--- src/rtl/seg7_countdown_monitor.sv ---
// Display-side monitor for the countdown timer: debounces the sampled display,
// decodes it back to BCD and checks step, cadence and LED consistency.
module seg7_countdown_monitor #(
    parameter int STABLE_CYC   = 4,
    parameter int CNT_W        = 32,
    parameter int MIN_INTERVAL = 4900000,
    parameter int MAX_INTERVAL = 5100000
) (
    input  logic             clk_50M,
    input  logic             rst,
    input  logic             chk_en,
    input  logic             clear,
    input  logic             resync,
    input  logic             dir_up,
    input  logic             hold,
    input  logic [3:0]       tens_bcd,
    input  logic [6:0]       seg_ge,
    input  logic [6:0]       seg_xiao,
    input  logic             led,
    output logic [11:0]      value,
    output logic             value_valid,
    output logic [CNT_W-1:0] interval,
    output logic [15:0]      change_cnt,
    output logic             locked,
    output logic             err_seg,
    output logic             err_step,
    output logic             err_timing,
    output logic             err_led,
    output logic             err_any
);

    localparam int SW = (STABLE_CYC < 1) ? 1 : $clog2(STABLE_CYC + 1);
    localparam logic [SW-1:0]    STAB_MAX = SW'(STABLE_CYC);
    localparam logic [CNT_W-1:0] MIN_C    = CNT_W'(MIN_INTERVAL);
    localparam logic [CNT_W-1:0] MAX_C    = CNT_W'(MAX_INTERVAL);
    localparam logic [CNT_W-1:0] CNT_SAT  = '1;

    typedef enum logic {S_IDLE, S_TRACK} state_t;

    // Returns {valid, digit}; anything but the ten legal glyphs is invalid.
    function automatic logic [4:0] f_seg_dec(input logic [6:0] seg);
        case (seg)
            7'h3F:   f_seg_dec = {1'b1, 4'd0};
            7'h06:   f_seg_dec = {1'b1, 4'd1};
            7'h5B:   f_seg_dec = {1'b1, 4'd2};
            7'h4F:   f_seg_dec = {1'b1, 4'd3};
            7'h66:   f_seg_dec = {1'b1, 4'd4};
            7'h6D:   f_seg_dec = {1'b1, 4'd5};
            7'h7D:   f_seg_dec = {1'b1, 4'd6};
            7'h07:   f_seg_dec = {1'b1, 4'd7};
            7'h7F:   f_seg_dec = {1'b1, 4'd8};
            7'h6F:   f_seg_dec = {1'b1, 4'd9};
            default: f_seg_dec = 5'd0;
        endcase
    endfunction

    function automatic logic [9:0] f_bcd2bin(input logic [11:0] bcd);
        f_bcd2bin = 10'(bcd[11:8]) * 10'd100 + 10'(bcd[7:4]) * 10'd10 + 10'(bcd[3:0]);
    endfunction

    state_t           r_state;
    state_t           w_state_nxt;
    logic [18:0]      r_samp;
    logic [SW-1:0]    r_stab;
    logic [18:0]      r_last;
    logic             r_have_last;
    logic [CNT_W-1:0] r_cnt;
    logic [11:0]      r_value;
    logic             r_value_valid;
    logic [CNT_W-1:0] r_interval;
    logic [15:0]      r_change_cnt;
    logic             r_err_seg, r_err_step, r_err_timing, r_err_led, r_err_any;

    logic [18:0]      w_in;
    logic [4:0]       w_ge_dec, w_xi_dec;
    logic             w_code_ok;
    logic [11:0]      w_new_val;
    logic [9:0]       w_new_bin, w_prev_bin, w_exp_bin;
    logic             w_at_point, w_accept;
    logic             w_locked, w_check;
    logic             w_set_seg, w_set_step, w_set_timing, w_set_led;

    assign w_in       = {tens_bcd, seg_ge, seg_xiao, led};
    assign w_ge_dec   = f_seg_dec(r_samp[14:8]);
    assign w_xi_dec   = f_seg_dec(r_samp[7:1]);
    assign w_code_ok  = (r_samp[18:15] <= 4'd9) & w_ge_dec[4] & w_xi_dec[4];
    assign w_new_val  = {r_samp[18:15], w_ge_dec[3:0], w_xi_dec[3:0]};
    assign w_new_bin  = f_bcd2bin(w_new_val);
    assign w_prev_bin = f_bcd2bin(r_value);
    assign w_exp_bin  = dir_up ? ((w_prev_bin == 10'd999) ? 10'd0 : w_prev_bin + 10'd1)
                               : ((w_prev_bin == 10'd0) ? 10'd999 : w_prev_bin - 10'd1);

    // A stable tuple identical to the last accepted one is never re-reported.
    assign w_at_point = chk_en & (r_stab == STAB_MAX) & (~r_have_last | (r_samp != r_last));
    assign w_accept   = w_at_point & w_code_ok;

    assign w_set_seg    = w_at_point & ~w_code_ok;
    assign w_set_step   = w_accept & w_check & (w_new_bin != w_exp_bin);
    assign w_set_timing = w_accept & w_check &
                          ((r_cnt < MIN_C) | (r_cnt > MAX_C) | (r_cnt == CNT_SAT));
    assign w_set_led    = w_accept & ((w_new_bin == 10'd0) ? ~r_samp[0] : r_samp[0]);

    always_ff @(posedge clk_50M) begin
        if (rst) r_state <= S_IDLE;
        else     r_state <= w_state_nxt;
    end

    always_comb begin
        w_state_nxt = r_state;
        case (r_state)
            S_IDLE:  if (w_accept) w_state_nxt = S_TRACK;
            S_TRACK: if (!chk_en)  w_state_nxt = S_IDLE;
            default: w_state_nxt = S_IDLE;
        endcase
    end

    always_comb begin
        w_locked = (r_state == S_TRACK);
        w_check  = w_locked & ~resync;
    end

    always_ff @(posedge clk_50M) begin
        if (rst) begin
            r_samp        <= '0;
            r_stab        <= '0;
            r_last        <= '0;
            r_have_last   <= 1'b0;
            r_cnt         <= '0;
            r_value       <= '0;
            r_value_valid <= 1'b0;
            r_interval    <= '0;
            r_change_cnt  <= '0;
            r_err_seg     <= 1'b0;
            r_err_step    <= 1'b0;
            r_err_timing  <= 1'b0;
            r_err_led     <= 1'b0;
            r_err_any     <= 1'b0;
        end else begin
            r_samp <= w_in;
            if (w_in != r_samp)       r_stab <= '0;
            else if (r_stab != STAB_MAX) r_stab <= r_stab + 1'b1;

            if (!chk_en) begin
                r_have_last <= 1'b0;
            end else if (w_accept) begin
                r_have_last <= 1'b1;
                r_last      <= r_samp;
            end

            if (w_accept)                    r_cnt <= CNT_W'(1);
            else if (!hold && r_cnt != CNT_SAT) r_cnt <= r_cnt + 1'b1;

            r_value_valid <= w_accept;
            if (w_accept) begin
                r_value <= w_new_val;
                if (w_locked) r_interval <= r_cnt;
            end

            // An acceptance coinciding with clear restarts the count at one.
            if (w_accept)
                r_change_cnt <= clear ? 16'd1 :
                                (r_change_cnt == 16'hFFFF) ? r_change_cnt : r_change_cnt + 16'd1;
            else if (clear)
                r_change_cnt <= 16'd0;

            r_err_seg    <= (r_err_seg    & ~clear) | w_set_seg;
            r_err_step   <= (r_err_step   & ~clear) | w_set_step;
            r_err_timing <= (r_err_timing & ~clear) | w_set_timing;
            r_err_led    <= (r_err_led    & ~clear) | w_set_led;
            r_err_any    <= r_err_seg | r_err_step | r_err_timing | r_err_led;
        end
    end

    assign value       = r_value;
    assign value_valid = r_value_valid;
    assign interval    = r_interval;
    assign change_cnt  = r_change_cnt;
    assign locked      = w_locked;
    assign err_seg     = r_err_seg;
    assign err_step    = r_err_step;
    assign err_timing  = r_err_timing;
    assign err_led     = r_err_led;
    assign err_any     = r_err_any;

endmodule

--- config.mk ---
export PLATFORM = ihp-sg13g2
export DESIGN_NAME = seg7_countdown_monitor
export DESIGN_NICKNAME = d
export VERILOG_FILES = /design/src/rtl/seg7_countdown_monitor.sv
export SDC_FILE = /design/constraint.sdc
export NUM_CORES = 1
export LEC_CHECK = 0
export BUFFER_PORTS_ARGS = -buffer_cell sg13g2_buf_2
export CAP_MARGIN = 20
export CELL_PAD_IN_SITES_DETAIL_PLACEMENT = 0
export CELL_PAD_IN_SITES_GLOBAL_PLACEMENT = 1
export CORE_MARGIN = 24
export CORE_UTILIZATION = 30
export CTS_BUF_LIST = sg13g2_buf_16
export CTS_CLUSTER_SIZE = 4
export DETAILED_ROUTE_END_ITERATION = 6
export PLACE_DENSITY = 0.52
export REMOVE_ABC_BUFFERS = 1
export SLEW_MARGIN = 10
export SYNTH_ARGS = -nofsm -noshare
export SYNTH_HDL_FRONTEND = slang
export SYNTH_SLANG_ARGS = --single-unit
--- constraint.sdc ---
create_clock -name clk_50M -period 4.09 [get_ports clk_50M]
set_clock_uncertainty 0.2 [all_clocks]
set_input_delay 0.2045 -clock clk_50M [delete_from_list [all_inputs] [get_ports clk_50M]]
set_output_delay 0.2045 -clock clk_50M [all_outputs]
set_load 0.02 [all_outputs]
## Yosys cells after proc, flatten, opt, wreduce, memory -nomap -nowiden

Index checks and enable logic that the tools add are counted.

| storage, ports and cells | value |
|---|---|
| flip-flop bits (word level) | 141 |
| bits in latches | 0 |
| memory bits (writable) | 0 |
| bits in read-only memories | 0 |
| bits of input ports | 26 |
| output and inout bits | 67 |
| word-level logic and storage cells | 121 |
| memories | 0 |

| cells by class | value |
|---|---|
| $add $sub $neg | 9 |
| $mul | 4 |
| divide/modulo/power cells | 0 |
| $lt $le $gt $ge | 3 |
| eq/ne operators | 30 |
| shift operators | 0 |
| mux-type cells | 15 |
| bitwise gates (word level) | 32 |
| reduce and logical (&&, ||, !) cells | 12 |

Operator list:

| operator | count |
|---|---|
| one-hot mux 5 bit (10 select lines) | 2 |
| == test 7 bit (second input constant) | 14 |
| 2-to-1 mux 16 bit | 4 |
| != test 19 bit | 2 |
| adder 32 x 1 -> 32 bit (second input constant) | 1 |
| == test 32 bit (second input constant) | 1 |
| greater-than comparator 32 x 23 -> 1 bit (second input constant) | 1 |
| < comparator 32 x 23 -> 1 bit (second input constant) | 1 |
| != test 32 bit (second input constant) | 1 |
| 2-to-1 mux 10 bit | 3 |
| == test 7 x 3 -> 1 bit (second input constant) | 4 |
| adder 10 x 4 -> 10 bit | 2 |
| adder 10 x 8 -> 10 bit | 2 |
| logical NOT 10 bit | 2 |
| adder 16 x 1 -> 16 bit (second input constant) | 1 |
| == test 16 bit (second input constant) | 1 |
| multiplier 4 x 5 -> 8 bit (second input constant) | 2 |
| AND 1 bit | 15 |
| == test 7 x 6 -> 1 bit (second input constant) | 2 |
| multiplier 4 x 3 -> 7 bit (second input constant) | 2 |
| adder 10 x 1 -> 10 bit (second input constant) | 1 |
| == test 10 bit (second input constant) | 1 |
| != test 10 bit | 1 |
| OR 1 bit | 10 |
| other kinds (14) | 29 |

## Logic depth before layout (Yosys ltp)

Gate-level depths: netlist of the first run.

| logic depth | value |
|---|---|
| word-level depth | 9 |
| gate-level depth with buffers | 19 |
| gate-level depth less buffers | 14 |

## Worst setup path before layout of the first run

No wires, ideal clock.

| timing | value |
|---|---|
| path type | flip-flop to flip-flop |
| start | register r_value[5] (netlist: value[5]) |
| end | register r_err_step (netlist: err_step) |
| setup time | 0.117 ns |
| arrival | 2.781 ns |
| required time | 3.773 ns |
| path slack | 0.993 ns |
| cell stages (with the launch flop) | 19 |
| buffers on the path | 4 |
| clock period less this slack | 3.097 ns |
| path through | dfrbpq_1 -> buf_16 -> xnor2_1 -> mux2_1 -> nand3_1 -> buf_4 -> buf_8 -> o21ai_1 -> or4_1 -> buf_4 -> a221oi_1 -> xnor2_1 -> nor4_2 -> a21oi_2 -> a221oi_1 -> xnor2_1 -> mux2_1 -> a221oi_1 -> a21o_1 |

| on the way | value |
|---|---|
| word-level cells in the longest chain between the ends | 9 |
| elaborated cells on any way between the ends | 13 |
| those cells by class | add/sub: 4; mul: 1; eq/ne: 2; mux: 3; bitwise: 2; reduce/logical: 1 |

Ends and longest elaborated chain:

| item | RTL line | text |
|---|---|---|
| from (decl) | 68 | `logic [11:0] r_value;` |
| from (signal assigned) | 155 | `r_value <= w_new_val;` |
| multiplier 4 x 3 -> 7 bit * | 58 | `f_bcd2bin = 10'(bcd[11:8]) * 10'd100 + 10'(bcd[7:4]) * 10'd10 + 10'(bcd[3:0]);` |
| adder 10 x 8 -> 10 bit * | 58 |  |
| adder 10 x 4 -> 10 bit * | 58 |  |
| subtractor 10 x 1 -> 10 bit, or another cell as far along | 91 | `: ((w_prev_bin == 10'd0) ? 10'd999 : w_prev_bin - 10'd1);` |
| 2-to-1 mux 10 bit (on tied branches) | 91, 90 |  |
| 2-to-1 mux 10 bit * | 90 | `assign w_exp_bin = dir_up ? ((w_prev_bin == 10'd999) ? 10'd0 : w_prev_bin + 10'd1)` |
| != test 10 bit * | 98 | `assign w_set_step = w_accept & w_check & (w_new_bin != w_exp_bin);` |
| AND 1 bit * | 98 |  |
| OR 1 bit * | 167 | `r_err_step <= (r_err_step & ~clear) \| w_set_step;` |
| to (signal assigned) | 167 |  |
| to (decl) | 72 | `logic r_err_seg, r_err_step, r_err_timing, r_err_led, r_err_any;` |

Mark *: on every way between the ends. The rest lies on a longest branch, timed or not.
A chain may end at the register's enable or synchronous reset.

## Final worst setup path of the first run

| timing | value |
|---|---|
| start | register r_value[7] (netlist: value[7]) |
| end | register r_err_step (netlist: err_step) |

The elaborated chain is that of the path after synthesis.

==> metrics.md, run 1 <==
| Metric | Value |
|---|---|
| Critical path required time | 4.06 ns |
| Peak VDD IR | 4.41 mV |
| Slowest CP cell | nand3_1 |
| Worst r2r dst | err_step |
| Register area share after synthesis | 38.7% |
| Sink Count | 137 |
| Failing checks | max-fanout violations |
| Initial antenna violation count | 0 |
| # fillers | 3663 |
| CP Launch Type | register |
| Pint | 3630 uW |
| Layout Area Growth over Synthesis | 23.0% |
| Top cells by area, synth | dfrbpq_1 (39%), xnor2_1 (8.0%), nand2_1 (7.0%), nor2_1 (5.5%), a21oi_1 (5.0%) |
| Pwr Total | 4350 uW |
| Pre-antenna DRT Iters | 4 |
| Least-Margin Pin Slew | 0.553 ns |
| Grt total ovfl | 0 |
| Compound-gate portion of the synthesized area | 12.3% |
| Post-DRT Antenna Nets | 0 |
| 1st-iter DRT viols | 329 |
| Worst hold path type | input pin to register |
| IO Port Bufs | 92 |
| Tmin final | 3.63 ns |
| Cell accounting for the most synthesized area | dfrbpq_1 |
| Switch Pwr | 720 uW |
| GRT Total Usage | 6.50% |
| #FFs+latches synth | 137 |
| Antenna diode count | 0 |
| Root Driver | buf_16 |
| Count of final setup violators | 0 |
| Final Max Slew Viols | 0 |
| Reg2reg setup slack | 0.46 ns |
| Fmax | 276 MHz |
| Post-synth top area share | 38.7% |
| Die height | 288 um |
| # resized after CTS | 0 |
| Status | complete, but fails checks |
| Place WS | 0.561 ns |
| NumNets Final | 1524 |
| Worst Hold End | err_seg |
| Vias in the first global route | 9213 |
| Lkg Pwr | 2.28 uW |
| Worst setup slack after layout | 0.465 ns |
| Avg Synthesized Cell Area | 14.1 um^2 |
| CTS H-tree depth | 5 |
| Clock-pin slew on the worst setup and hold paths | 0.02 ns |
| Largest family of logic cells by synthesized area | simple AND/OR/NAND/NOR gates |
| Final worst path period share | 88.6% |
| Main synth FF type | dfrbpq_1 |
| Hold Fails Final Rpt | 0 |
| Design Area, Final | 0.0213 mm^2 |
| Die width | 288 um |
| Syn. warnings | 1 |
| Cell Pwr Density | 204 mW/mm^2 |
| Clk pwr share | 54.3% |
| Crit path largest cell delay | 0.31 ns |
| DR vias | 8743 |
| Share of layout cells above drive strength 1 | 10.0% |
| Comb power frac | 3.4% |
| RSZ-0062 raised after global routing | false |
| Synth unique cells | 37 |
| Total Die Area | 0.0832 mm^2 |
| Count leader, synth | nand2_1 |
| N_taps | 0 |
| Simple logic cell fraction of the synthesized area | 29.0% |
| Max Buffers Root-to-Sink | 3 |
| Total wire length | 41.2 mm |
| Xor/xnor share of the synthesized area | 11.1% |
| Hold Path Origin | clear |
| CTS tree | done |
| Sw frac | 16.5% |
| Synthesized area | 0.0173 mm^2 |
| Setup TNS | 0 ns |
| Endpoint type of the worst setup path | register |
| Max-Cap Viols | 0 |
| Num CTS Buffers | 49 |
| Initial Utilization | 30.8% |
| Flop pwr share | 42.3% |
| Hpwl dp | 32.4 mm |
| Worst-Skew Late Latency | 0.30 ns |
| Number of I/O pins | 93 |
| Reg2reg path depth | 15 |
| CP Cell Sequence | xnor2_1 > mux2_1 > nand3_1 > buf_1 > nor3_2 > or4_1 > xnor2_1 > nand4_1 > nor4_2 > a21oi_2 > a221oi_1 > xnor2_1 > mux2_1 > a221oi_1 > a21o_1 |
| Wire length per cell | 27.4 um |
| CP Max Fanout | 7 |
| Hold Path Stages | 3 |
| Most frequent CP cell | xnor2_1 |
| Rel. slew slack | 78.0% |
| Most frequent cells after synthesis | nand2_1 (168), dfrbpq_1 (137), nor2_1 (131) |
| Core Box Area | 0.0562 mm^2 |
| Gp weighted congestion | 0.504 |
| Number of remaining DRC errors | 0 |
| First-pass GRT wire length | 63.5 mm |
| Post-DP Area | 0.0187 mm^2 |
| Core Rows | 62 |
| CP arrival | 3.59 ns |
| Mapped Cells | 1234 |
| Largest net degree at the start of global routing | 17 |
| Setup Crit Path Kind | register to register |
| Drt via density | 5.81 |
| Mux share of post-synthesis cell area | 1.67% |
| RR Startpoint | value[7] |
| Max-fanout violation count | 1 |
==> routing by layer <==
layer   share of wire, %  vias to the layer above  global-route usage, %  wire [um]
Metal4               1.1                        2                      0        455
Metal3                45                      115                   10.8      18500
Metal2                54                     3960                   15.6      22200
Metal1                 -                     4666                      -          -
Metal5             0.012                        -                      0          5
==> per-stage QoR <==
step / hold WS [ns] / cells / util (%)
floorplan: 0.0572 / 1254 / -
global placement: 0.0877 / 1425 / 33.3
global route: 0.0393 / 1505 / 37.9
finish: 0.0321 / 1505 / 37.9
CTS: 0.0171 / 1505 / 37.9
detailed placement: 0.0922 / 1425 / 33.3
==> cells by family (layout without fill, tap and decap cells) <==
logic type | count (synthesis) | after routing
AO/OA/AOI/OAI | 213 | 213
other | 1 | 137
XOR/XNOR | 133 | 133
buffers and inverters | 152 | 287
multiplexers | 16 | 16
AND/OR/NAND/NOR | 582 | 582
flip-flops | 137 | 137
==> what timing repair did <==
action | 4_1_cts | 5_1_grt
endpoints found under the hold margin | 24 | 0
hold buffers | 22 | 0
setup buffers | 0 | 0
==> final cells by class <==
| cell class | instances | area, um^2 | share of cell area [%] |
|---|---|---|---|
| repair buffers | 193 | 1770 | 8.29 |
| flip-flops and latches | 137 | 6710 | 31.5 |
| inverters | 36 | 200 | 0.935 |
| multi-input cells | 944 | 9390 | 44.0 |
| clock inverters | 9 | 49.0 | 0.230 |
| tie cells | 137 | 994 | 4.66 |
| clock buffers | 49 | 2220 | 10.4 |
==> power groups by stage <==
stage	combinational [uW]	sequential [uW]	clock [uW]
6_report	148	1840	2360
5_1_grt	166	1840	2470
4_1_cts	149	1840	2390
3_5_place_dp	135	1860	0
3_3_place_gp	136	1850	0
2_1_floorplan	77.8	1850	0
==> cell usage in the layout (no fill, tap or decap), types with 26 or more instances in the layout <==
cell / n
a21oi_1: 95
buf_2: 93
o21ai_1: 60
buf_1: 78
nand3_1: 33
nor2_1: 131
nor2b_1: 41
dfrbpq_1: 137
xor2_1: 37
nand4_1: 30
nor3_1: 43
and2_1: 32
nand2_1: 168
tiehi: 137
xnor2_1: 96
buf_16: 49
nor4_1: 26
inv_1: 43
==> worst max-delay path by stage <==
| stage | startpoint | end | slack [ns] | cells past startpoint |
|---|---|---|---|---|
| 6_report | value[7] | err_step | 0.46 | 15 |
| 5_1_grt | value[7] | err_step | 0.09 | 15 |
| 4_1_cts | value[7] | err_step | 0.45 | 15 |
| 2_1_floorplan | value[5] | err_step | 0.78 | 14 |
| 3_3_place_gp | value[7] | err_step | 0.66 | 15 |
| 3_5_place_dp | r_last[17] | err_step | 0.56 | 16 |
==> flip-flops by register name (all words and copies together) (netlist names) <==
name / count
locked: 1
r_last: 19
change_cnt: 16
r_samp: 19
err_timing: 1
value_valid: 1
r_cnt: 32
r_stab: 3
err_seg: 1
err_led: 1
err_any: 1
value: 8
err_step: 1
interval: 32
r_have_last: 1
==> worst max-delay path, delay by kind of cell (launching register included) <==
family                    cells  cell delay (ns)
and+or+nand+nor               5             1.19
xor gates and xnor gates      3             0.66
AOI/OAI and AO/OA             4             0.59
muxes                         2             0.36
DFF                           1             0.26
buffers and inverters         1             0.23
Power figures use the tool's default switching activity.
==> run 2, diff against run 1 <==
Settings changed: CORE_UTILIZATION 30 to 40, CTS_CLUSTER_DIAMETER set to 30, PLACE_DENSITY 0.52 to 0.67.
==> metrics.md, run 2 (synthesis results as in run 1) <==
| Metric | Value |
|---|---|
| Status | complete, but fails checks (unchanged) |
| Failing checks | max-fanout violations (unchanged) |
| Hold Path Origin | resync (was clear) |
| Worst hold path type | input pin to register (unchanged) |
| Cell Pwr Density | 203 mW/mm^2 (was 204 mW/mm^2) |
| Number of remaining DRC errors | 0 (unchanged) |
| RSZ-0062 raised after global routing | false (unchanged) |
| Reg2reg setup slack | 0.53 ns (was 0.46 ns) |
| Post-DRT Antenna Nets | 0 (unchanged) |
| Wl on Metal2 | 21.3 mm (was 22.2 mm) |
| 1st-iter DRT viols | 380 (was 329) |
| Placed cells | 1429 (was 1425) |
| Hpwl dp | 29.8 mm (was 32.4 mm) |
| Flop pwr share | 42.5% (was 42.3%) |
| Post-DP Area | 0.0187 mm^2 (about the same) |
| First element of the critical path | value[5] (was value[7]) |
| Reg2reg path depth | 16 (was 15) |
| Vias in the first global route | 9102 (was 9213) |
| Die height | 256 um (was 288 um) |
| Final Max Slew Viols | 0 (unchanged) |
| Sw frac | 16.3% (was 16.5%) |
| Post-Layout Cell Count | 1511 (was 1505) |
| # resized after CTS | 0 (unchanged) |
| Hold Path Stages | 3 (unchanged) |
| Max-fanout violation count | 1 (unchanged) |
| Sink Count | 137 (unchanged) |
| Count of final setup violators | 0 (unchanged) |
| Root Driver | buf_16 (unchanged) |
| Endpoint type of the worst setup path | register (unchanged) |
| IO Port Bufs | 92 (unchanged) |
| Pint | 3630 uW (about the same) |
| Most frequent cells in the layout | nand2_1 (168), dfrbpq_1 (137), tiehi (137) (unchanged) |
| Hold slack | 0.0666 ns (was 0.0321 ns) |
| Core Rows | 54 (was 62) |
| Design Area, Final | 0.0214 mm^2 (was 0.0213 mm^2) |
| First-pass GRT wire length | 59.6 mm (was 63.5 mm) |
| Switch Pwr | 707 uW (was 720 uW) |
| CP Launch Type | register (unchanged) |
| Routed Metal3 length | 16.5 mm (was 18.5 mm) |
| Hold Fails Final Rpt | 0 (unchanged) |
| Worst setup slack after layout | 0.534 ns (was 0.465 ns) |
| Gp weighted congestion | 0.507 (was 0.504) |
| Peak VDD IR | 11.5 mV (was 4.41 mV) |
| Layout Area Growth over Synthesis | 23.4% (was 23.0%) |
| Max Buffers Root-to-Sink | 3 (unchanged) |
| Antenna diode count | 0 (unchanged) |
| Commonest non-fill, non-tap cell in the layout | nand2_1 (unchanged) |
| CP Max Fanout | 8 (was 7) |
| Worst r2r dst | err_step (unchanged) |
| Worst-Skew Late Latency | 0.30 ns (about the same) |
| Share of layout cells above drive strength 1 | 9.99% (was 10.0%) |
| Number of I/O pins | 93 (unchanged) |
| CTS H-tree depth | 5 (unchanged) |
| Place WS | 0.581 ns (was 0.561 ns) |
| Initial Utilization | 40.9% (was 30.8%) |
| Max-Cap Viols | 0 (unchanged) |
| RR Startpoint | value[5] (was value[7]) |
| Initial antenna violation count | 0 (unchanged) |
| Wire length per cell | 25.3 um (was 27.4 um) |
| CTS tree | done (unchanged) |
| Total wire length | 38.3 mm (was 41.2 mm) |
| Core Box Area | 0.0424 mm^2 (was 0.0562 mm^2) |
| Setup Crit Path Kind | register to register (unchanged) |
| Grt total ovfl | 0 (unchanged) |
| Total Die Area | 0.0657 mm^2 (was 0.0832 mm^2) |
| Fmax | 281 MHz (was 276 MHz) |
| Comb power frac | 3.4% (about the same) |
| Setup TNS | 0 ns (unchanged) |
| CP arrival | 3.52 ns (was 3.59 ns) |
| Rel. slew slack | 77.7% (was 78.0%) |
| NumNets Final | 1530 (was 1524) |
| Drt via density | 5.76 (was 5.81) |
| Tmin final | 3.56 ns (was 3.63 ns) |
| GRT Total Usage | 7.77% (was 6.50%) |
| N_taps | 0 (unchanged) |
| Critical path required time | 4.05 ns (was 4.06 ns) |
| DR vias | 8704 (was 8743) |
| Worst Hold End | err_timing (was err_seg) |
| Setup Fix Bufs, Post-CTS | 0 (unchanged) |
| Clk pwr share | 54.2% (was 54.3%) |
| WL Metal4 | 528 um (was 455 um) |
| Pre-antenna DRT Iters | 5 (was 4) |
| Largest net degree at the start of global routing | 17 (unchanged) |
| Lkg Pwr | 1.42 uW (was 2.28 uW) |
| Final worst path period share | 86.9% (was 88.6%) |
| Clock-pin slew on the worst setup and hold paths | 0.02 ns (about the same) |
| Least-Margin Pin Slew | 0.560 ns (was 0.553 ns) |
| Die width | 256 um (was 288 um) |
| Num CTS Buffers | 49 (unchanged) |
## run 2: cell types whose count changed in the layout (fill, tap and decap cells not counted)
cell / delta
buf_1: +4
dlygate4sd3_1: +2
## run 2: worst max-delay path: stages, from the launching register on
cell and delay, ns:
dfrbpq_1 0.18, buf_1 0.18, xnor2_1 0.22, mux2_1 0.17, nand3_1 0.31, buf_1 0.22
nor2_1 0.08, or4_1 0.16, xnor2_1 0.28, nand4_1 0.30, nor4_2 0.22, a21oi_2 0.13
a221oi_1 0.19, xnor2_1 0.15, mux2_1 0.19, a221oi_1 0.15, a21o_1 0.10
## run 2: layout make-up
class | count | area [um^2]
inverters | 36 | 200
multi-input cells | 944 | 9390
repair buffers | 199 | 1830
clock buffers | 49 | 2220
clock inverters | 9 | 49.0
flip-flops and latches | 137 | 6710
tie cells | 137 | 994
fillers | 2540 | 21000
## run 2: per-stage QoR
stage                     power [uW]  util, %
after global routing            4460     50.4
after global placement          1980     44.2
after floorplan                 1930        -
after detailed placement        1980     44.2
final                           4340     50.4
after CTS                       4370     50.4
## run 2: power by group through the flow
stage / logic (uW) / clock network [uW] / registers (uW)
after CTS: 145 / 2380 / 1840
after floorplan: 77.8 / 0 / 1850
after global routing: 164 / 2450 / 1840
after detailed placement: 131 / 0 / 1850
after global placement: 131 / 0 / 1850
final: 147 / 2350 / 1840
## run 2: worst max-delay path by stage
stage	end	slack (ns)	depth (start not counted)
3_3_place_gp	err_step	0.64	17
6_report	err_step	0.53	16
2_1_floorplan	err_step	0.78	14
4_1_cts	err_step	0.55	17
5_1_grt	err_step	0.24	15
3_5_place_dp	err_step	0.58	17
## run 2: what timing repair did
item | in CTS | in global routing
hold buffers | 24 | 0
hold endpoints to repair | 25 | 0
setup endpoints to repair | 0 | 0
## run 2: routing by layer
metal   share of wire [%]  GRT usage, %
Metal5                  0             0
Metal4                1.4        0.0398
Metal3                 43          12.3
Metal2                 56          19.5
==> run 3, diff against run 2 <==
==> constraint.sdc (replaced) <==
create_clock -name clk_50M -period 4.09 [get_ports clk_50M]
set_clock_uncertainty 0.2 [all_clocks]
set_input_delay 0.818 -clock clk_50M [delete_from_list [all_inputs] [get_ports clk_50M]]
set_output_delay 0.818 -clock clk_50M [all_outputs]
set_load 0.02 [all_outputs]
==> metrics.md, run 3 (synthesis results as in run 1) <==
| Metric | Value |
|---|---|
| CP Max Fanout | 8 (unchanged) |
| Wire length per cell | 25.3 um (about the same) |
| Number of remaining DRC errors | 0 (unchanged) |
| Post-DP Area | 0.0187 mm^2 (unchanged) |
| CTS tree | done (unchanged) |
| Hpwl dp | 29.4 mm (was 29.8 mm) |
| First-pass GRT wire length | 59.1 mm (was 59.6 mm) |
| Max-Cap Viols | 0 (unchanged) |
| Worst Hold End | interval[5] (was err_timing) |
| # resized after CTS | 0 (unchanged) |
| Die height | 256 um (unchanged) |
| Cell Pwr Density | 206 mW/mm^2 (was 203 mW/mm^2) |
| Final worst path period share | 86.9% (about the same) |
| Endpoint type of the worst setup path | register (unchanged) |
| Drt via density | 5.80 (was 5.76) |
| Reg2reg setup slack | 0.53 ns (about the same) |
| Hold Path Stages | 2 (was 3) |
| Place WS | 0.575 ns (was 0.581 ns) |
| Max-fanout violation count | 1 (unchanged) |
| Initial antenna violation count | 0 (unchanged) |
| Most frequent cells in the layout | nand2_1 (168), dfrbpq_1 (137), tiehi (137) (unchanged) |
| N_taps | 0 (unchanged) |
| Sink Count | 137 (unchanged) |
| NumNets Final | 1506 (was 1530) |
| Initial Utilization | 40.9% (unchanged) |
| Hold Fails Final Rpt | 0 (unchanged) |
| Reg2reg path depth | 17 (was 16) |
| Total wire length | 37.7 mm (was 38.3 mm) |
| Tmin final | 3.56 ns (about the same) |
| Worst hold path type | register to register (was input pin to register) |
| GRT Metal4 Usage | 0% (was 0.0398%) |
| RR Startpoint | value[5] (unchanged) |
| Root Driver | buf_16 (unchanged) |
| Setup Crit Path Kind | register to register (unchanged) |
| Number of I/O pins | 93 (unchanged) |
| Clock-pin slew on the worst setup and hold paths | 0.02 ns (about the same) |
| Layout Area Growth over Synthesis | 21.1% (was 23.4%) |
| IO Port Bufs | 92 (unchanged) |
| Setup TNS | 0 ns (unchanged) |
| Final Max Slew Viols | 0 (unchanged) |
| Rel. slew slack | 77.6% (was 77.7%) |
| RSZ-0062 raised after global routing | false (unchanged) |
| Least-Margin Pin Slew | 0.562 ns (was 0.560 ns) |
| Max Buffers Root-to-Sink | 3 (unchanged) |
| Metal2 Use GR | 19.4% (was 19.5%) |
| Busiest grt layer | Metal2 (unchanged) |
| Critical path required time | 4.06 ns (was 4.05 ns) |
| # fillers | 2559 (was 2540) |
| Peak VDD IR | 3.65 mV (was 11.5 mV) |
| Core Box Area | 0.0424 mm^2 (unchanged) |
| 1st-iter DRT viols | 468 (was 380) |
| Grt total ovfl | 0 (unchanged) |
| Share of layout cells above drive strength 1 | 10.2% (was 9.99%) |
| Total Die Area | 0.0657 mm^2 (unchanged) |
| GR Util Metal3 | 12.1% (was 12.3%) |
| CTS H-tree depth | 5 (unchanged) |
| Core Rows | 54 (unchanged) |
| Die width | 256 um (unchanged) |
| Pre-antenna DRT Iters | 5 (unchanged) |
| Fmax | 281 MHz (about the same) |
| # hold bufs at CTS | 0 (was 24) |
| Design Area, Final | 0.0210 mm^2 (was 0.0214 mm^2) |
| DR vias | 8622 (was 8704) |
| Status | complete, but fails checks (unchanged) |
| Worst r2r dst | err_step (unchanged) |
| CP arrival | 3.52 ns (about the same) |
| Failing checks | max-fanout violations (unchanged) |
| Count of final setup violators | 0 (unchanged) |
| Antenna diode count | 0 (unchanged) |
| Num CTS Buffers | 49 (unchanged) |
| GRT Total Usage | 7.68% (was 7.77%) |
| Lkg Pwr | 1.44 uW (was 1.42 uW) |
| CP Launch Type | register (unchanged) |
| Commonest non-fill, non-tap cell in the layout | nand2_1 (unchanged) |
| Setup Fix Bufs, Post-CTS | 0 (unchanged) |
| Post-DRT Antenna Nets | 0 (unchanged) |
| Worst-Skew Late Latency | 0.29 ns (was 0.30 ns) |
| Largest net degree at the start of global routing | 17 (unchanged) |
| Worst setup slack after layout | 0.534 ns (about the same) |
| Gp weighted congestion | 0.505 (was 0.507) |
| Vias in the first global route | 8931 (was 9102) |
| Hold Path Origin | interval[5] (was resync) |
==> run 3: final cells by class <==
| class | instances | area, um^2 | share of cell area [%] |
|---|---|---|---|
| Sequential cell | 137 | 6710 | 31.9 |
| Tie cell | 137 | 994 | 4.73 |
| Multi-Input combinational cell | 944 | 9390 | 44.7 |
| Clock buffer | 49 | 2220 | 10.6 |
| Inverter | 36 | 200 | 0.950 |
| Clock inverter | 9 | 49.0 | 0.233 |
| Timing Repair Buffer | 175 | 1440 | 6.85 |
==> run 3: per-layer routing <==
metal   vias to the layer above  routed length (um)
Metal1                     4621                   -
Metal2                     3895               20600
Metal3                      106               16300
Metal4                        0                 745
Metal5                        -                   0
==> run 3: where the power goes <==
group	switching, uW	internal, uW
Combinational	81.5	50.6
Sequential	12.9	1830
Clock	618	1740
==> run 3: stage by stage <==
step / power, uW / hold WS [ns] / utilization [%] / std cells
6_report: 4330 / 0.0927 / 49.5 / 1487
3_5_place_dp: 1980 / 0.0899 / 44.2 / 1429
4_1_cts: 4360 / 0.0961 / 49.5 / 1487
3_3_place_gp: 1980 / 0.0880 / 44.2 / 1429
2_1_floorplan: 1930 / 0.0710 / - / 1254
5_1_grt: 4450 / 0.118 / 49.5 / 1487
==> run 3: worst max-delay path, cell delays in order, from the launching register on <==
cell and delay [ns]:
dfrbpq_1 0.18, buf_1 0.18, xnor2_1 0.22, mux2_1 0.22
nand3_1 0.16, buf_1 0.20, o21ai_1 0.13, or4_1 0.24
a221oi_1 0.32, xnor2_1 0.14, buf_1 0.16, nor4_2 0.20
a21oi_2 0.13, a221oi_1 0.18, xnor2_1 0.15, mux2_1 0.19
a221oi_1 0.15, a21o_1 0.10
==> run 3: worst max-delay path by stage <==
stage | start | to | slack, ns | cells past startpoint
detailed placement | value[5] | err_step | 0.57 | 17
floorplan | value[5] | err_step | 0.78 | 14
global placement | value[5] | err_step | 0.63 | 17
CTS | value[5] | err_step | 0.55 | 17
global route | value[5] | err_step | 0.29 | 17
finish | value[5] | err_step | 0.53 | 17
